`src/rtl/score_tracker.sv`:
```
// score_tracker: accumulates game score with a streak bonus, tracks the level
// incrementally (no divider), and converts the score to four BCD digits with a
// sequential double-dabble shifter.
//
// Handshake: a placement is accepted on a rising edge where clear_valid and
// in_ready are both high and score_clear is low. in_ready is high only in IDLE.
// A clear_valid seen while in_ready is low is dropped, not queued. bcd_valid
// is a one-cycle pulse and needs no acknowledge.
module score_tracker #(
  parameter int SCORE_MAX       = 9999,
  parameter int LINES_PER_LEVEL = 20
) (
  input  logic       clk,
  input  logic       rst,
  input  logic       clear_valid,
  input  logic [4:0] num_cleared,
  output logic       in_ready,
  input  logic       score_clear,
  input  logic [3:0] debug_level,
  output logic [13:0] score,
  output logic [1:0] streaks,
  output logic [3:0] level,
  output logic [3:0] dig4,
  output logic [3:0] dig3,
  output logic [3:0] dig2,
  output logic [3:0] dig1,
  output logic       bcd_valid
);

  localparam logic [13:0] SMAX = 14'(SCORE_MAX);
  localparam logic [14:0] LPL  = 15'(LINES_PER_LEVEL);

  typedef enum logic {IDLE, CONV} state_t;

  state_t      state_q, state_d;
  logic [13:0] score_q, score_d;
  logic [1:0]  streaks_q, streaks_d;
  logic [3:0]  quot_q, quot_d;
  logic [13:0] rem_q, rem_d;
  logic [29:0] shreg_q, shreg_d;   // {bcd[15:0], bin[13:0]}
  logic [3:0]  cnt_q, cnt_d;
  logic [15:0] dig_q, dig_d;
  logic        bcd_valid_q, bcd_valid_d;

  logic        accept;
  logic [2:0]  nc_clip;
  logic [2:0]  pts;
  logic [2:0]  add_pts;
  logic [14:0] sum_full;
  logic [13:0] score_new;
  logic [14:0] rem_sum;
  logic [15:0] adj_bcd;
  logic [4:0]  lvl_sum;

  assign accept = clear_valid && in_ready && !score_clear;

  // State register
  always_ff @(posedge clk or posedge rst) begin
    if (rst) state_q <= IDLE;
    else     state_q <= state_d;
  end

  // Next-state: one conversion of 14 shifts per accepted placement
  always_comb begin
    state_d = state_q;
    case (state_q)
      IDLE: if (accept) state_d = CONV;
      CONV: if (cnt_q == 4'd13) state_d = IDLE;
      default: state_d = IDLE;
    endcase
    if (score_clear) state_d = IDLE;
  end

  // FSM outputs
  always_comb begin
    in_ready = (state_q == IDLE);
  end

  // Points for this placement; saturation clips the amount actually added
  always_comb begin
    nc_clip   = (num_cleared > 5'd4) ? 3'd4 : num_cleared[2:0];
    pts       = nc_clip + {1'b0, streaks_q};
    sum_full  = {1'b0, score_q} + 15'(pts);
    if (sum_full >= {1'b0, SMAX}) begin
      add_pts   = 3'(SMAX - score_q);
      score_new = SMAX;
    end else begin
      add_pts   = pts;
      score_new = sum_full[13:0];
    end
    rem_sum = {1'b0, rem_q} + 15'(add_pts);
  end

  // Double-dabble correction: add 3 to every BCD nibble that is 5 or more
  always_comb begin
    adj_bcd = shreg_q[29:14];
    for (int i = 0; i < 4; i++) begin
      if (adj_bcd[i*4 +: 4] >= 4'd5) adj_bcd[i*4 +: 4] = adj_bcd[i*4 +: 4] + 4'd3;
    end
  end

  // Datapath next values: clear, accept, or one conversion step
  always_comb begin
    score_d     = score_q;
    streaks_d   = streaks_q;
    quot_d      = quot_q;
    rem_d       = rem_q;
    shreg_d     = shreg_q;
    cnt_d       = cnt_q;
    dig_d       = dig_q;
    bcd_valid_d = 1'b0;
    if (score_clear) begin
      score_d   = '0;
      streaks_d = '0;
      quot_d    = '0;
      rem_d     = '0;
      shreg_d   = '0;
      cnt_d     = '0;
      dig_d     = '0;
    end else if (accept) begin
      score_d   = score_new;
      streaks_d = (num_cleared == 5'd0) ? 2'd0 :
                  (streaks_q == 2'd3)   ? 2'd3 : streaks_q + 2'd1;
      if (rem_sum >= LPL) begin
        rem_d  = 14'(rem_sum - LPL);
        quot_d = (quot_q == 4'd15) ? quot_q : quot_q + 4'd1;
      end else begin
        rem_d  = rem_sum[13:0];
      end
      shreg_d = {16'd0, score_new};
      cnt_d   = 4'd0;
    end else if (state_q == CONV) begin
      shreg_d = {adj_bcd, shreg_q[13:0]} << 1;
      cnt_d   = cnt_q + 4'd1;
      if (cnt_q == 4'd13) begin
        dig_d       = shreg_d[29:14];
        bcd_valid_d = 1'b1;
      end
    end
  end

  // Datapath registers
  always_ff @(posedge clk or posedge rst) begin
    if (rst) begin
      score_q     <= '0;
      streaks_q   <= '0;
      quot_q      <= '0;
      rem_q       <= '0;
      shreg_q     <= '0;
      cnt_q       <= '0;
      dig_q       <= '0;
      bcd_valid_q <= 1'b0;
    end else begin
      score_q     <= score_d;
      streaks_q   <= streaks_d;
      quot_q      <= quot_d;
      rem_q       <= rem_d;
      shreg_q     <= shreg_d;
      cnt_q       <= cnt_d;
      dig_q       <= dig_d;
      bcd_valid_q <= bcd_valid_d;
    end
  end

  // Level: debug offset if it fits in 4 bits, otherwise the plain quotient
  always_comb begin
    lvl_sum = {1'b0, quot_q} + {1'b0, debug_level};
    level   = (lvl_sum < 5'd16) ? lvl_sum[3:0] : quot_q;
  end

  assign score     = score_q;
  assign streaks   = streaks_q;
  assign dig4      = dig_q[15:12];
  assign dig3      = dig_q[11:8];
  assign dig2      = dig_q[7:4];
  assign dig1      = dig_q[3:0];
  assign bcd_valid = bcd_valid_q;

endmodule

```
`config.mk`:
```
export PLATFORM = asap7
export DESIGN_NAME = score_tracker
export DESIGN_NICKNAME = d
export VERILOG_FILES = /design/src/rtl/score_tracker.sv
export SDC_FILE = /design/constraint.sdc
export NUM_CORES = 1
export LEC_CHECK = 0
export BUFFER_PORTS_ARGS = -buffer_cell BUFx2_ASAP7_75t_R
export CORE_MARGIN = 2.5
export CORE_UTILIZATION = 55
export CORNER = TC
export CTS_BUF_LIST = BUFx2_ASAP7_75t_R
export DETAILED_ROUTE_END_ITERATION = 6
export PLACE_DENSITY = 0.76
export SYNTH_ARGS = -nofsm -noshare
export SYNTH_HDL_FRONTEND = slang
export SYNTH_SLANG_ARGS = --single-unit
```
`constraint.sdc`:
```
# times in ps, capacitances in fF
create_clock -name clk -period 1381 [get_ports clk]
set_input_delay 276.2 -clock clk [delete_from_list [all_inputs] [get_ports clk]]
set_output_delay 276.2 -clock clk [all_outputs]
set_load 3 [all_outputs]
```
`asap7_excerpts/config.mk`:
```
# Some lines of asap7/config.mk
# A value set with ?= is a default, which the design's own settings replace.
export DONT_USE_CELLS          = *x1p*_ASAP7* *xp*_ASAP7*
export DONT_USE_CELLS          += SDF* ICG*
export MIN_ROUTING_LAYER       ?= M2
export MIN_CLK_ROUTING_LAYER   ?= M4
export MAX_ROUTING_LAYER       ?= M7
```
`asap7_excerpts/tech.lef`:
```
# Some lines of asap7/lef/asap7_tech_1x_201209.lef
LAYER M2
  TYPE ROUTING ;
  DIRECTION HORIZONTAL ;
  WIDTH 0.018 ;
  PITCH 0.045 0.036 ;
END M2
LAYER M3
  TYPE ROUTING ;
  DIRECTION VERTICAL ;
  PITCH 0.036 ;
  WIDTH 0.018 ;
END M3
LAYER M4
  TYPE ROUTING ;
  DIRECTION HORIZONTAL ;
  PITCH 0.048 ;
  WIDTH 0.024 ;
END M4
LAYER M5
  TYPE ROUTING ;
  DIRECTION VERTICAL ;
  PITCH 0.048 ;
  WIDTH 0.024 ;
END M5
LAYER M6
  TYPE ROUTING ;
  DIRECTION HORIZONTAL ;
  PITCH 0.064 ;
  WIDTH 0.032 ;
END M6
LAYER M7
  TYPE ROUTING ;
  DIRECTION VERTICAL ;
  PITCH 0.064 ;
  WIDTH 0.032 ;
  TYPE ROUTING ;
  DIRECTION VERTICAL ;
END M7
# Some lines of asap7/lef/asap7sc7p5t_28_R_1x_220121a.lef
SITE asap7sc7p5t
  CLASS CORE ;
  SIZE 0.054 BY 0.270 ;
END asap7sc7p5t
```
`asap7_excerpts/setRC.tcl`:
```
# Some lines of asap7/setRC.tcl
# kohm/um and fF/um, for estimates until the routed wires are extracted.
set_layer_rc -layer M2 -resistance 4.62311E-02 -capacitance 1.84542E-01
set_layer_rc -layer M3 -resistance 3.63251E-02 -capacitance 1.53955E-01
set_layer_rc -layer M4 -resistance 2.03083E-02 -capacitance 1.89434E-01
set_layer_rc -layer M5 -resistance 1.93005E-02 -capacitance 1.71593E-01
set_layer_rc -layer M6 -resistance 1.18619E-02 -capacitance 1.76146E-01
set_layer_rc -layer M7 -resistance 1.25311E-02 -capacitance 1.47030E-01
set_wire_rc -signal -resistance 3.23151E-02 -capacitance 1.73323E-01
set_wire_rc -clock -resistance 5.13971E-02 -capacitance 1.44549E-01
```
`asap7_excerpts/cells.lib`:
```
/* Parts of the Liberty data used for synthesis and timing (excerpt, values as in the source).
   Cells: for some kinds of gate, the type with the most instances after synthesis of the first run.
   Some cells of the worst setup path after synthesis of the first run are included. Delay tables
   are given for some arcs of that path. Where several tables fit an arc's edges, the slowest sets
   its delay; tables that set no delay on this path are left out. Further tables are examples, with
   their first few index points only. All files have the units and conditions of the first.
   Everything else is left out. */
/* asap7/lib/NLDM/asap7sc7p5t_AO_RVT_TT_nldm_211120.lib.gz */
library (asap7sc7p5t_AO_RVT_TT_nldm_211120) {
  delay_model : table_lookup;
  capacitive_load_unit (1,ff);
  leakage_power_unit : "1pW";
  time_unit : "1ps";
  voltage_unit : "1V";
  nom_temperature : 25;
  nom_voltage : 0.7;
  operating_conditions (PVT_0P7V_25C) {
    process : 1;
    temperature : 25;
    voltage : 0.7;
  }
  cell (AO21x1_ASAP7_75t_R) {
    area : 0.08748;
    leakage_power () {
      value : 121.333;
    }
    pin (Y) {
      direction : output;
      function : "(A1 * A2) + (B)";
    }
    pin (A1) {
      direction : input;
      capacitance : 0.556025;
    }
    pin (A2) {
      direction : input;
      capacitance : 0.57002;
    }
    pin (B) {
      direction : input;
      capacitance : 0.570737;
    }
  }
}
/* asap7/lib/NLDM/asap7sc7p5t_INVBUF_RVT_TT_nldm_220122.lib.gz */
library (asap7sc7p5t_INVBUF_RVT_TT_nldm_211120) {
  cell (INVx1_ASAP7_75t_R) {
    area : 0.04374;
    leakage_power () {
      value : 51.1588;
    }
    pin (Y) {
      direction : output;
      function : "!A";
    }
    pin (A) {
      direction : input;
      capacitance : 0.619928;
    }
  }
}
/* asap7/lib/NLDM/asap7sc7p5t_SEQ_RVT_TT_nldm_220123.lib */
library (asap7sc7p5t_SEQ_RVT_TT_nldm_220123) {
  power_lut_template (passive_power_template_7x1) {
    variable_1 : input_transition_time;
  }
  cell (DFFASRHQNx1_ASAP7_75t_R) {
    area : 0.37908;
    leakage_power () {
      value : 288.555;
    }
    pin (QN) {
      direction : output;
      function : "IQN";
    }
    pin (CLK) {
      direction : input;
      capacitance : 0.462899;
      internal_power () {
        when : "(!D * !RESETN * !SETN * !QN)";
        rise_power (passive_power_template_7x1) {
          index_1 ("5, 10, 20");
          values ( \
            "0.267014, 0.264108, 0.259228" \
          );
        }
      }
    }
    pin (D) {
      direction : input;
      capacitance : 0.561679;
    }
    pin (RESETN) {
      direction : input;
      capacitance : 0.73979;
    }
    pin (SETN) {
      direction : input;
      capacitance : 1.07945;
    }
    ff (IQN,IQNN) {
      clear : "!SETN";
      clocked_on : "CLK";
      next_state : "!D";
      preset : "!RESETN";
    }
  }
}
/* asap7/lib/NLDM/asap7sc7p5t_SIMPLE_RVT_TT_nldm_211120.lib.gz */
library (asap7sc7p5t_SIMPLE_RVT_TT_nldm_211120) {
  lu_table_template (delay_template_7x7_x1) {
    variable_1 : input_net_transition;
    variable_2 : total_output_net_capacitance;
  }
  cell (FAx1_ASAP7_75t_R) {
    area : 0.20412;
    pin (CON) {
      direction : output;
      function : "(!A * !B) + (!A * !CI) + (!B * !CI)";
      timing () {
        related_pin : "B";
        timing_sense : negative_unate;
        timing_type : combinational;
        when : "(!A * CI)";
        cell_rise (delay_template_7x7_x1) {
          index_1 ("5, 10, 20, 40, 80, 160, 320");
          index_2 ("0.72, 1.44, 2.88, 5.76, 11.52, 23.04, 46.08");
          values ( \
            "20.7294, 26.5292, 37.8687, 60.2859, 104.902, 193.974, 371.953", \
            "22.0323, 27.8644, 39.2851, 61.7625, 106.419, 195.523, 373.518", \
            "25.1712, 31.0582, 42.4856, 65.0766, 109.92, 198.8, 376.758", \
            "31.3969, 37.3889, 48.8179, 71.462, 115.987, 204.983, 383.017", \
            "40.8673, 48.7859, 62.1696, 84.9943, 129.449, 218.753, 396.811", \
            "53.9354, 64.2032, 82.0379, 110.416, 156.685, 245.6, 424.186", \
            "71.8345, 85.1595, 108.977, 146.849, 206.758, 299.772, 477.498" \
          );
        }
      }
    }
    pin (SN) {
      direction : output;
      function : "(A * B * !CI) + (A * !B * CI) + (!A * B * CI) + (!A * !B * !CI)";
    }
    pin (A) {
      direction : input;
      capacitance : 1.82696;
    }
    pin (B) {
      direction : input;
      capacitance : 1.99671;
    }
    pin (CI) {
      direction : input;
      capacitance : 1.49446;
    }
  }
  cell (NAND2x1_ASAP7_75t_R) {
    area : 0.08748;
    leakage_power () {
      value : 91.2355;
    }
    pin (Y) {
      direction : output;
      function : "(!A) + (!B)";
      timing () {
        related_pin : "B";
        timing_sense : negative_unate;
        timing_type : combinational;
        cell_fall (delay_template_7x7_x1) {
          index_1 ("5, 10, 20, 40, 80, 160, 320");
          index_2 ("0.72, 1.44, 2.88, 5.76, 11.52, 23.04, 46.08");
          values ( \
            "6.5223, 8.65977, 12.8212, 21.0656, 37.5115, 70.413, 136.198", \
            "8.14373, 10.2745, 14.4145, 22.6994, 39.1016, 72.107, 137.834", \
            "10.2158, 13.1088, 17.7457, 25.9856, 42.3784, 75.3163, 141.036", \
            "12.9037, 16.8992, 23.1671, 32.7547, 49.335, 82.1571, 147.899", \
            "15.9811, 21.3879, 30.0204, 43.0511, 62.8081, 95.4389, 161.352", \
            "19.2702, 26.6206, 38.4652, 56.308, 82.4591, 122.475, 188.335", \
            "21.6028, 31.7518, 47.6553, 72.2157, 108.6, 161.703, 241.635" \
          );
        }
      }
    }
    pin (A) {
      direction : input;
      capacitance : 0.990183;
    }
    pin (B) {
      direction : input;
      capacitance : 0.990331;
    }
  }
  cell (OR3x1_ASAP7_75t_R) {
    area : 0.08748;
    leakage_power () {
      value : 98.7865;
    }
    pin (Y) {
      direction : output;
      function : "(A) + (B) + (C)";
    }
    pin (A) {
      direction : input;
      capacitance : 0.591509;
    }
    pin (B) {
      direction : input;
      capacitance : 0.553062;
    }
    pin (C) {
      direction : input;
      capacitance : 0.553348;
    }
  }
}
```
# The excerpt's cells in the synthesized netlist of the first run
# cell_type n area_um2
set synth_cell_usage {}
lappend synth_cell_usage {DFFASRHQNx1 86 32.601}
lappend synth_cell_usage {INVx1 82 3.587}
lappend synth_cell_usage {AO21x1 45 3.937}
lappend synth_cell_usage {OR3x1 44 3.849}
lappend synth_cell_usage {NAND2x1 41 3.587}
lappend synth_cell_usage {FAx1 6 1.225}
lappend synth_cell_usage {{other types (39)} 301 35.896}
lappend synth_cell_usage {{all cells} 605 84.681}

# Worst setup path after synthesis of the first run, arc by arc
# OpenSTA, ideal clock, no wires.
dict set report synth_launch {
  path_type {in2reg}
  port_arrival_ps 276.2
}
# cell_type arc edge_in_out input_slew_ps output_load_fF arc_delay_ps out_arrival_ps
set synth_path_arcs {}
lappend synth_path_arcs {NOR3x2 C->Y fall->rise 0.0 4.13 16.2 292.4}
lappend synth_path_arcs {AND3x1 C->Y rise->rise 25.9 1.49 30.9 323.3}
lappend synth_path_arcs {FAx1 CI->SN rise->fall 20.5 3.25 89.3 412.6}
lappend synth_path_arcs {INVx1 A->Y fall->rise 72.5 2.00 30.6 443.2}
lappend synth_path_arcs {FAx1 B->CON rise->fall 35.6 1.71 31.2 474.4}
lappend synth_path_arcs {INVx1 A->Y fall->rise 41.4 1.49 21.2 495.7}
lappend synth_path_arcs {FAx1 CI->CON rise->fall 24.2 3.04 34.0 529.6}
lappend synth_path_arcs {OR5x1 E->Y fall->fall 54.6 1.20 56.5 586.1}
lappend synth_path_arcs {BUFx6f A->Y fall->fall 20.2 5.50 23.3 609.4}
lappend synth_path_arcs {NOR3x2 C->Y fall->rise 11.1 4.42 20.0 629.4}
lappend synth_path_arcs {AND4x1 D->Y rise->rise 37.6 0.54 33.3 662.7}
lappend synth_path_arcs {OA22x2 A1->Y rise->rise 13.8 1.26 24.4 687.1}
lappend synth_path_arcs {{(+2 left out)} n/a n/a n/a n/a n/a n/a}
lappend synth_path_arcs {NAND2x1 B->Y rise->fall 12.8 2.17 13.3 751.8}
lappend synth_path_arcs {BUFx2 A->Y fall->fall 17.6 5.83 31.3 783.1}
lappend synth_path_arcs {AO21x1 A2->Y fall->fall 23.9 2.00 29.4 812.4}
lappend synth_path_arcs {FAx1 B->CON fall->rise 19.4 1.56 31.8 844.3}
lappend synth_path_arcs {XNOR2x2 B->Y rise->fall 50.5 1.89 44.8 889.1}
lappend synth_path_arcs {XOR2x2 A->Y fall->rise 13.7 3.48 40.2 929.2}
lappend synth_path_arcs {OA33x2 A1->Y rise->rise 21.3 3.55 35.8 965.1}
lappend synth_path_arcs {AOI211x1 A1->Y rise->fall 22.5 6.54 52.1 1017.2}
lappend synth_path_arcs {AO31x2 A1->Y fall->fall 95.1 1.75 33.2 1050.4}
lappend synth_path_arcs {BUFx6f A->Y fall->fall 12.0 8.16 22.2 1072.6}
lappend synth_path_arcs {OR4x1 D->Y fall->fall 14.0 0.96 39.8 1112.4}
lappend synth_path_arcs {AOI21x1 A2->Y fall->rise 16.2 0.56 12.5 1124.9}
dict set report synth_capture {
  t_arrival_ps 1124.9
  required_time_ps 1352.4
  path_slack_ps 227.5
}

==> flow_metrics.tcl, run 1 <==
set metrics [dict create \
    status "finished clean" \
    r2r-end "quot_q[1]" \
    via_count 5928 \
    htreeDepth 3 \
    drc_errors 0 \
    synth_area_leaders "DFFASRHQNx1, AO21x1, OR3x1" \
    syn_avg_cell_area_um2 0.140 \
    worst_ep_required_time_ps 1431 \
    die_y_um 17.4 \
    clk_latency_ps 71 \
    io_buffers 50 \
    yosys.area_share.simple_pct 21.8 \
    hold_path.class "flip-flop to flip-flop" \
    synth.distinct_cells 45 \
    worst_pin_slew_ps 215 \
    synth_fa_ha_area_share_pct 1.76 \
    cp-end-kind "flip-flop" \
    postCtsResizedCells 0 \
    synth-seq-area-share_pct 38.5 \
    fp-row-count 45 \
    final-hold-violation-count 0 \
    power-per-cell-area_nw_per_um2 1120 \
    ys_warn_count 1 \
    numCtsBuffers 9 \
    wl_m2_um 606 \
    critical_path.startpoint_type "input pin" \
    syn-cell-area_um2 84.7 \
    drt_iter0_drc 188 \
    synth_top_area_share_pct 38.5 \
    cts_hold_buf 0 \
    synthXorXnorAreaFrac_pct 7.02 \
    wl_m4_um 197 \
    rr_worst_depth 22 \
    synthMostInstantiatedCell "DFFASRHQNx1" \
    slew_viol_final 0 \
    cts-root-buf "BUFx2" \
    first_global_vias 5489 \
    dp_hpwl_um 1250 \
    r2r_slack_ps 318 \
    worst-setup-path-type "input pin to flip-flop" \
    synth_top_area_cell "DFFASRHQNx1" \
    fin_nets 741 \
    fp.dieW_um 17.4 \
    synth_compound_area_share_pct 23.5 \
    min_period_ps 1186 \
    yosys-top-cells-count "DFFASRHQNx1, INVx1, AO21x1" \
    firstDrtPassIters 4 \
    grt_pass1_wl_um 2690 \
    relSlewSlack_pct 33.0 \
    cts_sinks 86 \
    ant_nets 0 \
    cp_max_fo 13 \
    dieArea_um2 303 \
    async_reset_ff_share_pct 100 \
    crit_arrival_ps 1236 \
    max_cap_violations 0 \
    finalSetupViolCount 0 \
    area_delta_synth_final_pct 10.7 \
    cts_buffer_depth 2 \
    gp_congestion 0.555 \
    clk_pin_slew_ps 45 \
    cts_setup_buffers 0 \
    wl_m3_um 837 \
    setup_ws_ps 195 \
    r2r_start "streaks[0]" \
    core_um2 150 \
    rsz0062_at_grt "false" \
    drive_above_1_share_pct 28.5 \
    grt_overflow_total 0 \
    max-vdd-ir-drop_uv 439 \
    pre_cts_ws_ps 130 \
    diodes 0 \
    hold_start "rem_q[10]" \
    viasPerCell 7.26 \
    synth_seq_cells 86 \
    hold_end "rem_q[10]" \
    grt_max_degree 60 \
    start_util_pct 56.4 \
    whs_path_depth 1 \
    period_share_pct 85.9 \
    wirelength_um 1670 \
    max_clock_freq_mhz 843 \
    synth_comb_area_leader "compound AO/OA/AOI/OAI gates" \
    synthCells 605 \
    grt.total_usage_pct 6.67 \
    synthFlopType "DFFASRHQNx1" \
    ioPinCount 51 \
    p_leak_uw 0.0714 \
    skew_ps 7.48 \
    wire_per_inst_um 2.05 \
    tns_ps 0 \
    power_uw 105 \
    cts_tree "built" \
]
## layer usage
layer	GRT usage (%)	vias to the layer above
M2	14.9	3303
M5	1.30	2
M3	13.5	373
M6	0	0
M7	0	-
M1	-	2217
M4	2.62	33
## report_power, final
part | internal (µW) | switching [µW] | leakage, µW
sequential | 42.3 | 2.41 | 0.0122
combinational | 8.95 | 14.8 | 0.0579
clock | 9.10 | 27.6 | 0.00128
total | 60.3 | 44.8 | 0.0714
## cells in the final DEF, fill, tap and decap left out, drive strengths merged, types with 11 or more instances in the layout
cell       instances
AND2              22
OA211             12
OR4               11
AO21              45
XOR2              12
OAI21             22
NOR2              17
TIEHI             86
INV               88
AND3              21
OA21              21
BUF               61
OAI22             11
XNOR2             25
NAND2             41
DFFASRHQN         86
OR2               21
OR3               45
## flip-flops by register name, summed over array words and instances (netlist names)
name and flops:
score 14, rem_q 14, state_q 1, bcd_valid 1
shreg_q 30, streaks 2, quot_q 4, cnt_q 4
dig_q 16
## metrics by stage
| stage | area [µm²] | util (%) | std cells | hold slack (ps) |
|---|---|---|---|---|
| global placement | 92.2 | 61.4 | 801 | 62.4 |
| floorplan | 88.4 | - | 690 | 60.0 |
| global route | 93.7 | 62.4 | 817 | 62.0 |
| finish | 93.7 | 62.4 | 817 | 60.1 |
| detailed placement | 92.2 | 61.4 | 801 | 63.1 |
| CTS | 93.7 | 62.4 | 817 | 60.5 |
## cells by family after synthesis
kind of cell / after synthesis
flops: 86
buf+inv: 113
xor+xnor: 37
compound gates: 163
other cells: 1
simple gates: 197
fa+ha+maj: 8
## worst max-delay path by stage
stage / endpoint / slack (ps) / startpoint / cells after the start
global route: quot_q[1] / 157 / num_cleared[4] / 23
finish: quot_q[1] / 195 / num_cleared[4] / 23
CTS: quot_q[1] / 204 / num_cleared[4] / 23
floorplan: quot_q[3] / 227 / num_cleared[2] / 26
detailed placement: quot_q[1] / 130 / num_cleared[4] / 23
global placement: quot_q[1] / 144 / num_cleared[4] / 23
## worst max-delay path, stage by stage
cell      delay, ps
BUFx2            21
NOR3x2           21
AND3x1           32
FAx1             97
INVx1            38
FAx1             36
INVx1            22
FAx1             36
OR5x1            79
NOR3x2           29
AND4x1           34
OA22x2           26
AO221x1          54
NAND2x1          52
AO21x1           40
FAx1             33
XNOR2x2          45
XOR2x2           35
OA33x2           51
AOI211x1         60
AO31x2           58
OR3x1            24
AND3x2           27
## final cells by class
cell class	instances	area (µm²)
fill	785	56.5
multi-input combinational	405	45.8
sequential	86	32.6
timing repair buffer	52	3.82
tie	86	3.76
inverter	82	3.60
tap	90	2.62
clock inverter	7	0.802
clock buffer	9	0.656
No activity file was read; power rests on OpenSTA's default activity.
==> run 2: changes to the inputs <==
--- a/config.mk
+++ b/config.mk
@@ -12,6 +12,7 @@
 export CTS_BUF_LIST = BUFx2_ASAP7_75t_R
 export DETAILED_ROUTE_END_ITERATION = 6
 export PLACE_DENSITY = 0.76
+export REMOVE_ABC_BUFFERS = 1
 export SYNTH_ARGS = -nofsm -noshare
 export SYNTH_HDL_FRONTEND = slang
 export SYNTH_SLANG_ARGS = --single-unit
==> constraint.sdc (replaced) <==
# times in ps, capacitances in fF
create_clock -name clk -period 1381 [get_ports clk]
set_input_delay 276.2 -clock clk [delete_from_list [all_inputs] [get_ports clk]]
set_output_delay 276.2 -clock clk [all_outputs]
set_load 10 [all_outputs]
==> run 2 against run 1 <==
Register-to-register slack worse by 10 ps. Cell count shrank 0.12%. Worst hold slack got worse by 0.16 ps. Sequential share of layout area increased by 0.11 points. Clock power hardly changed. Non-clock buffer count decreased by 1. Cell area fell by 0.31%. Utilization shrank 0.19 points. Clock skew up 0.76 ps. Maximum frequency decreased by 0.64%. Largest power group unchanged.
==> flow_metrics.tcl, run 2 (synthesis results as in run 1) <==
set metrics [dict create \
    worst_ep_required_time_ps 1430 \
    skew_ps 8.24 \
    setup_ws_ps 187 \
    drt_iter0_drc 184 \
    status "finished clean" \
    grt_overflow_total 0 \
    r2r_slack_ps 308 \
    clk_pin_slew_ps 43 \
    firstDrtPassIters 4 \
    fin_nets 740 \
    diodes 0 \
    power_switching_uw 46.9 \
    worst_pin_slew_ps 205 \
    largest_register_ffs 30 \
    cts_buffer_depth 2 \
    grt.total_usage_pct 6.82 \
    worst-setup-path-type "input pin to flip-flop" \
    fp-row-count 45 \
    hold_path.class "flip-flop to flip-flop" \
    power_frac_clock_pct 34.3 \
    numCtsBuffers 9 \
    slew_viol_final 0 \
    dp_hpwl_um 1250 \
    sequentialPowerShare_pct 41.7 \
    top_register "shreg_q" \
    wire_per_inst_um 2.06 \
    period_share_pct 86.4 \
    via_count 5946 \
    clk_latency_ps 72 \
    p_int_uw 60.3 \
    htreeDepth 3 \
    die_y_um 17.4 \
    io_buffers 50 \
    top_regs "shreg_q (30), dig_q (16)" \
    nFillCells 770 \
    cp-end-kind "flip-flop" \
    crit_arrival_ps 1243 \
    cts_setup_buffers 0 \
    hold_start "rem_q[10]" \
    power-per-cell-area_nw_per_um2 1150 \
    cts_tree "built" \
    tns_ps 0 \
    crit_path_start "num_cleared[2]" \
    cts_hold_buf 0 \
    drive_above_1_share_pct 28.4 \
    critical_path.startpoint_type "input pin" \
    p_comb_share_pct 24.0 \
    area_delta_synth_final_pct 10.3 \
    ioPinCount 51 \
    min_period_ps 1194 \
    core_um2 150 \
    rsz0062_at_grt "false" \
    wirelength_um 1680 \
    grt_max_degree 61 \
    dieArea_um2 303 \
    ant_nets 0 \
    max_clock_freq_mhz 838 \
    final-hold-violation-count 0 \
    layout_common_cells "DFFASRHQNx1, TIEHIx1, INVx1, BUFx2, AO21x1" \
    cp_max_fo 13 \
    cts-root-buf "BUFx2" \
    postCtsResizedCells 0 \
    drc_errors 0 \
    fp.dieW_um 17.4 \
    r2r_start "streaks[0]" \
    p_leak_uw 0.0713 \
    max-vdd-ir-drop_uv 499 \
    gp_congestion 0.571 \
    first_global_vias 5477 \
    p_sw_share_pct 43.7 \
    start_util_pct 56.4 \
    cts_sinks 86 \
    pre_cts_ws_ps 128 \
    relSlewSlack_pct 36.0 \
    max_cap_violations 0 \
    grt_pass1_wl_um 2750 \
    viasPerCell 7.29 \
    finalSetupViolCount 0 \
]
-- run 2: cell types whose count changed in the layout (fill, tap and decap cells not counted) --
cell	previous run	this run
INVx4	1	0
BUFx3	2	1
CKINVDCx6p67	1	0
INVx6	0	2
-- run 2: final cells by class --
type / instances / area, µm² / area share [%]
multi-input cells: 405 / 45.8 / 49.1
flip-flops and latches: 86 / 32.6 / 34.9
tie cells: 86 / 3.76 / 4.03
repair buffers: 51 / 3.73 / 4.00
inverters: 82 / 3.60 / 3.86
well taps: 90 / 2.62 / 2.81
clock buffers: 9 / 0.656 / 0.702
clock inverters: 7 / 0.598 / 0.640
-- run 2: metal layers --
layer / wire (µm) / GRT usage [%] / part of all wire, % / vias to the layer above
M1: - / - / - / 2216
M2: 623 / 15.5 / 37 / 3311
M3: 836 / 13.7 / 50 / 383
M4: 193 / 2.26 / 11 / 36
M5: 30 / 1.57 / 1.8 / 0
M6: 0 / 0 / 0 / 0
M7: 0 / 0 / 0 / -
-- run 2: worst paths after layout --
kind,depth (start not counted),endpoint
worst max-delay path,23,quot_q[1]
worst min-delay path,1,rem_q[10]
worst max register to register,22,quot_q[1]
worst min register to register,1,rem_q[10]
max in group asynchronous,3,rem_q[0]
min in group asynchronous,2,rem_q[9]
-- run 2: power groups by stage --
stage / combinational (µW) / sequential [µW] / clock [µW]
after detailed placement: 25.6 / 46.4 / 0
after global routing: 26.9 / 44.9 / 39.4
after floorplan: 20.7 / 46.2 / 0
after CTS: 25.6 / 44.7 / 37.2
final: 25.7 / 44.7 / 36.8
after global placement: 25.2 / 46.4 / 0
-- run 2: critical path, cell delays in order --
cell and delay (ps):
BUFx2 20, NOR3x2 22, AND3x1 32, FAx1 103
INVx1 39, FAx1 36, INVx1 21, FAx1 36
OR5x1 78, NOR3x2 29, AND4x1 36, OA22x2 26
AO221x1 53, NAND2x1 52, AO21x1 40, FAx1 34
XNOR2x2 46, XOR2x2 35, OA33x2 51, AOI211x1 60
AO31x2 59, OR3x1 25, AND3x2 27
-- run 2: per-stage QoR --
step	cells	util, %	cell area (µm²)	power (µW)	hold slack, ps
after global placement	800	61.3	92.2	71.6	61.9
after floorplan	659	-	85.8	66.9	60.1
after CTS	816	62.2	93.4	108	60.1
after global routing	816	62.2	93.4	111	63.0
after detailed placement	800	61.3	92.2	71.9	63.0
final	816	62.2	93.4	107	60.0
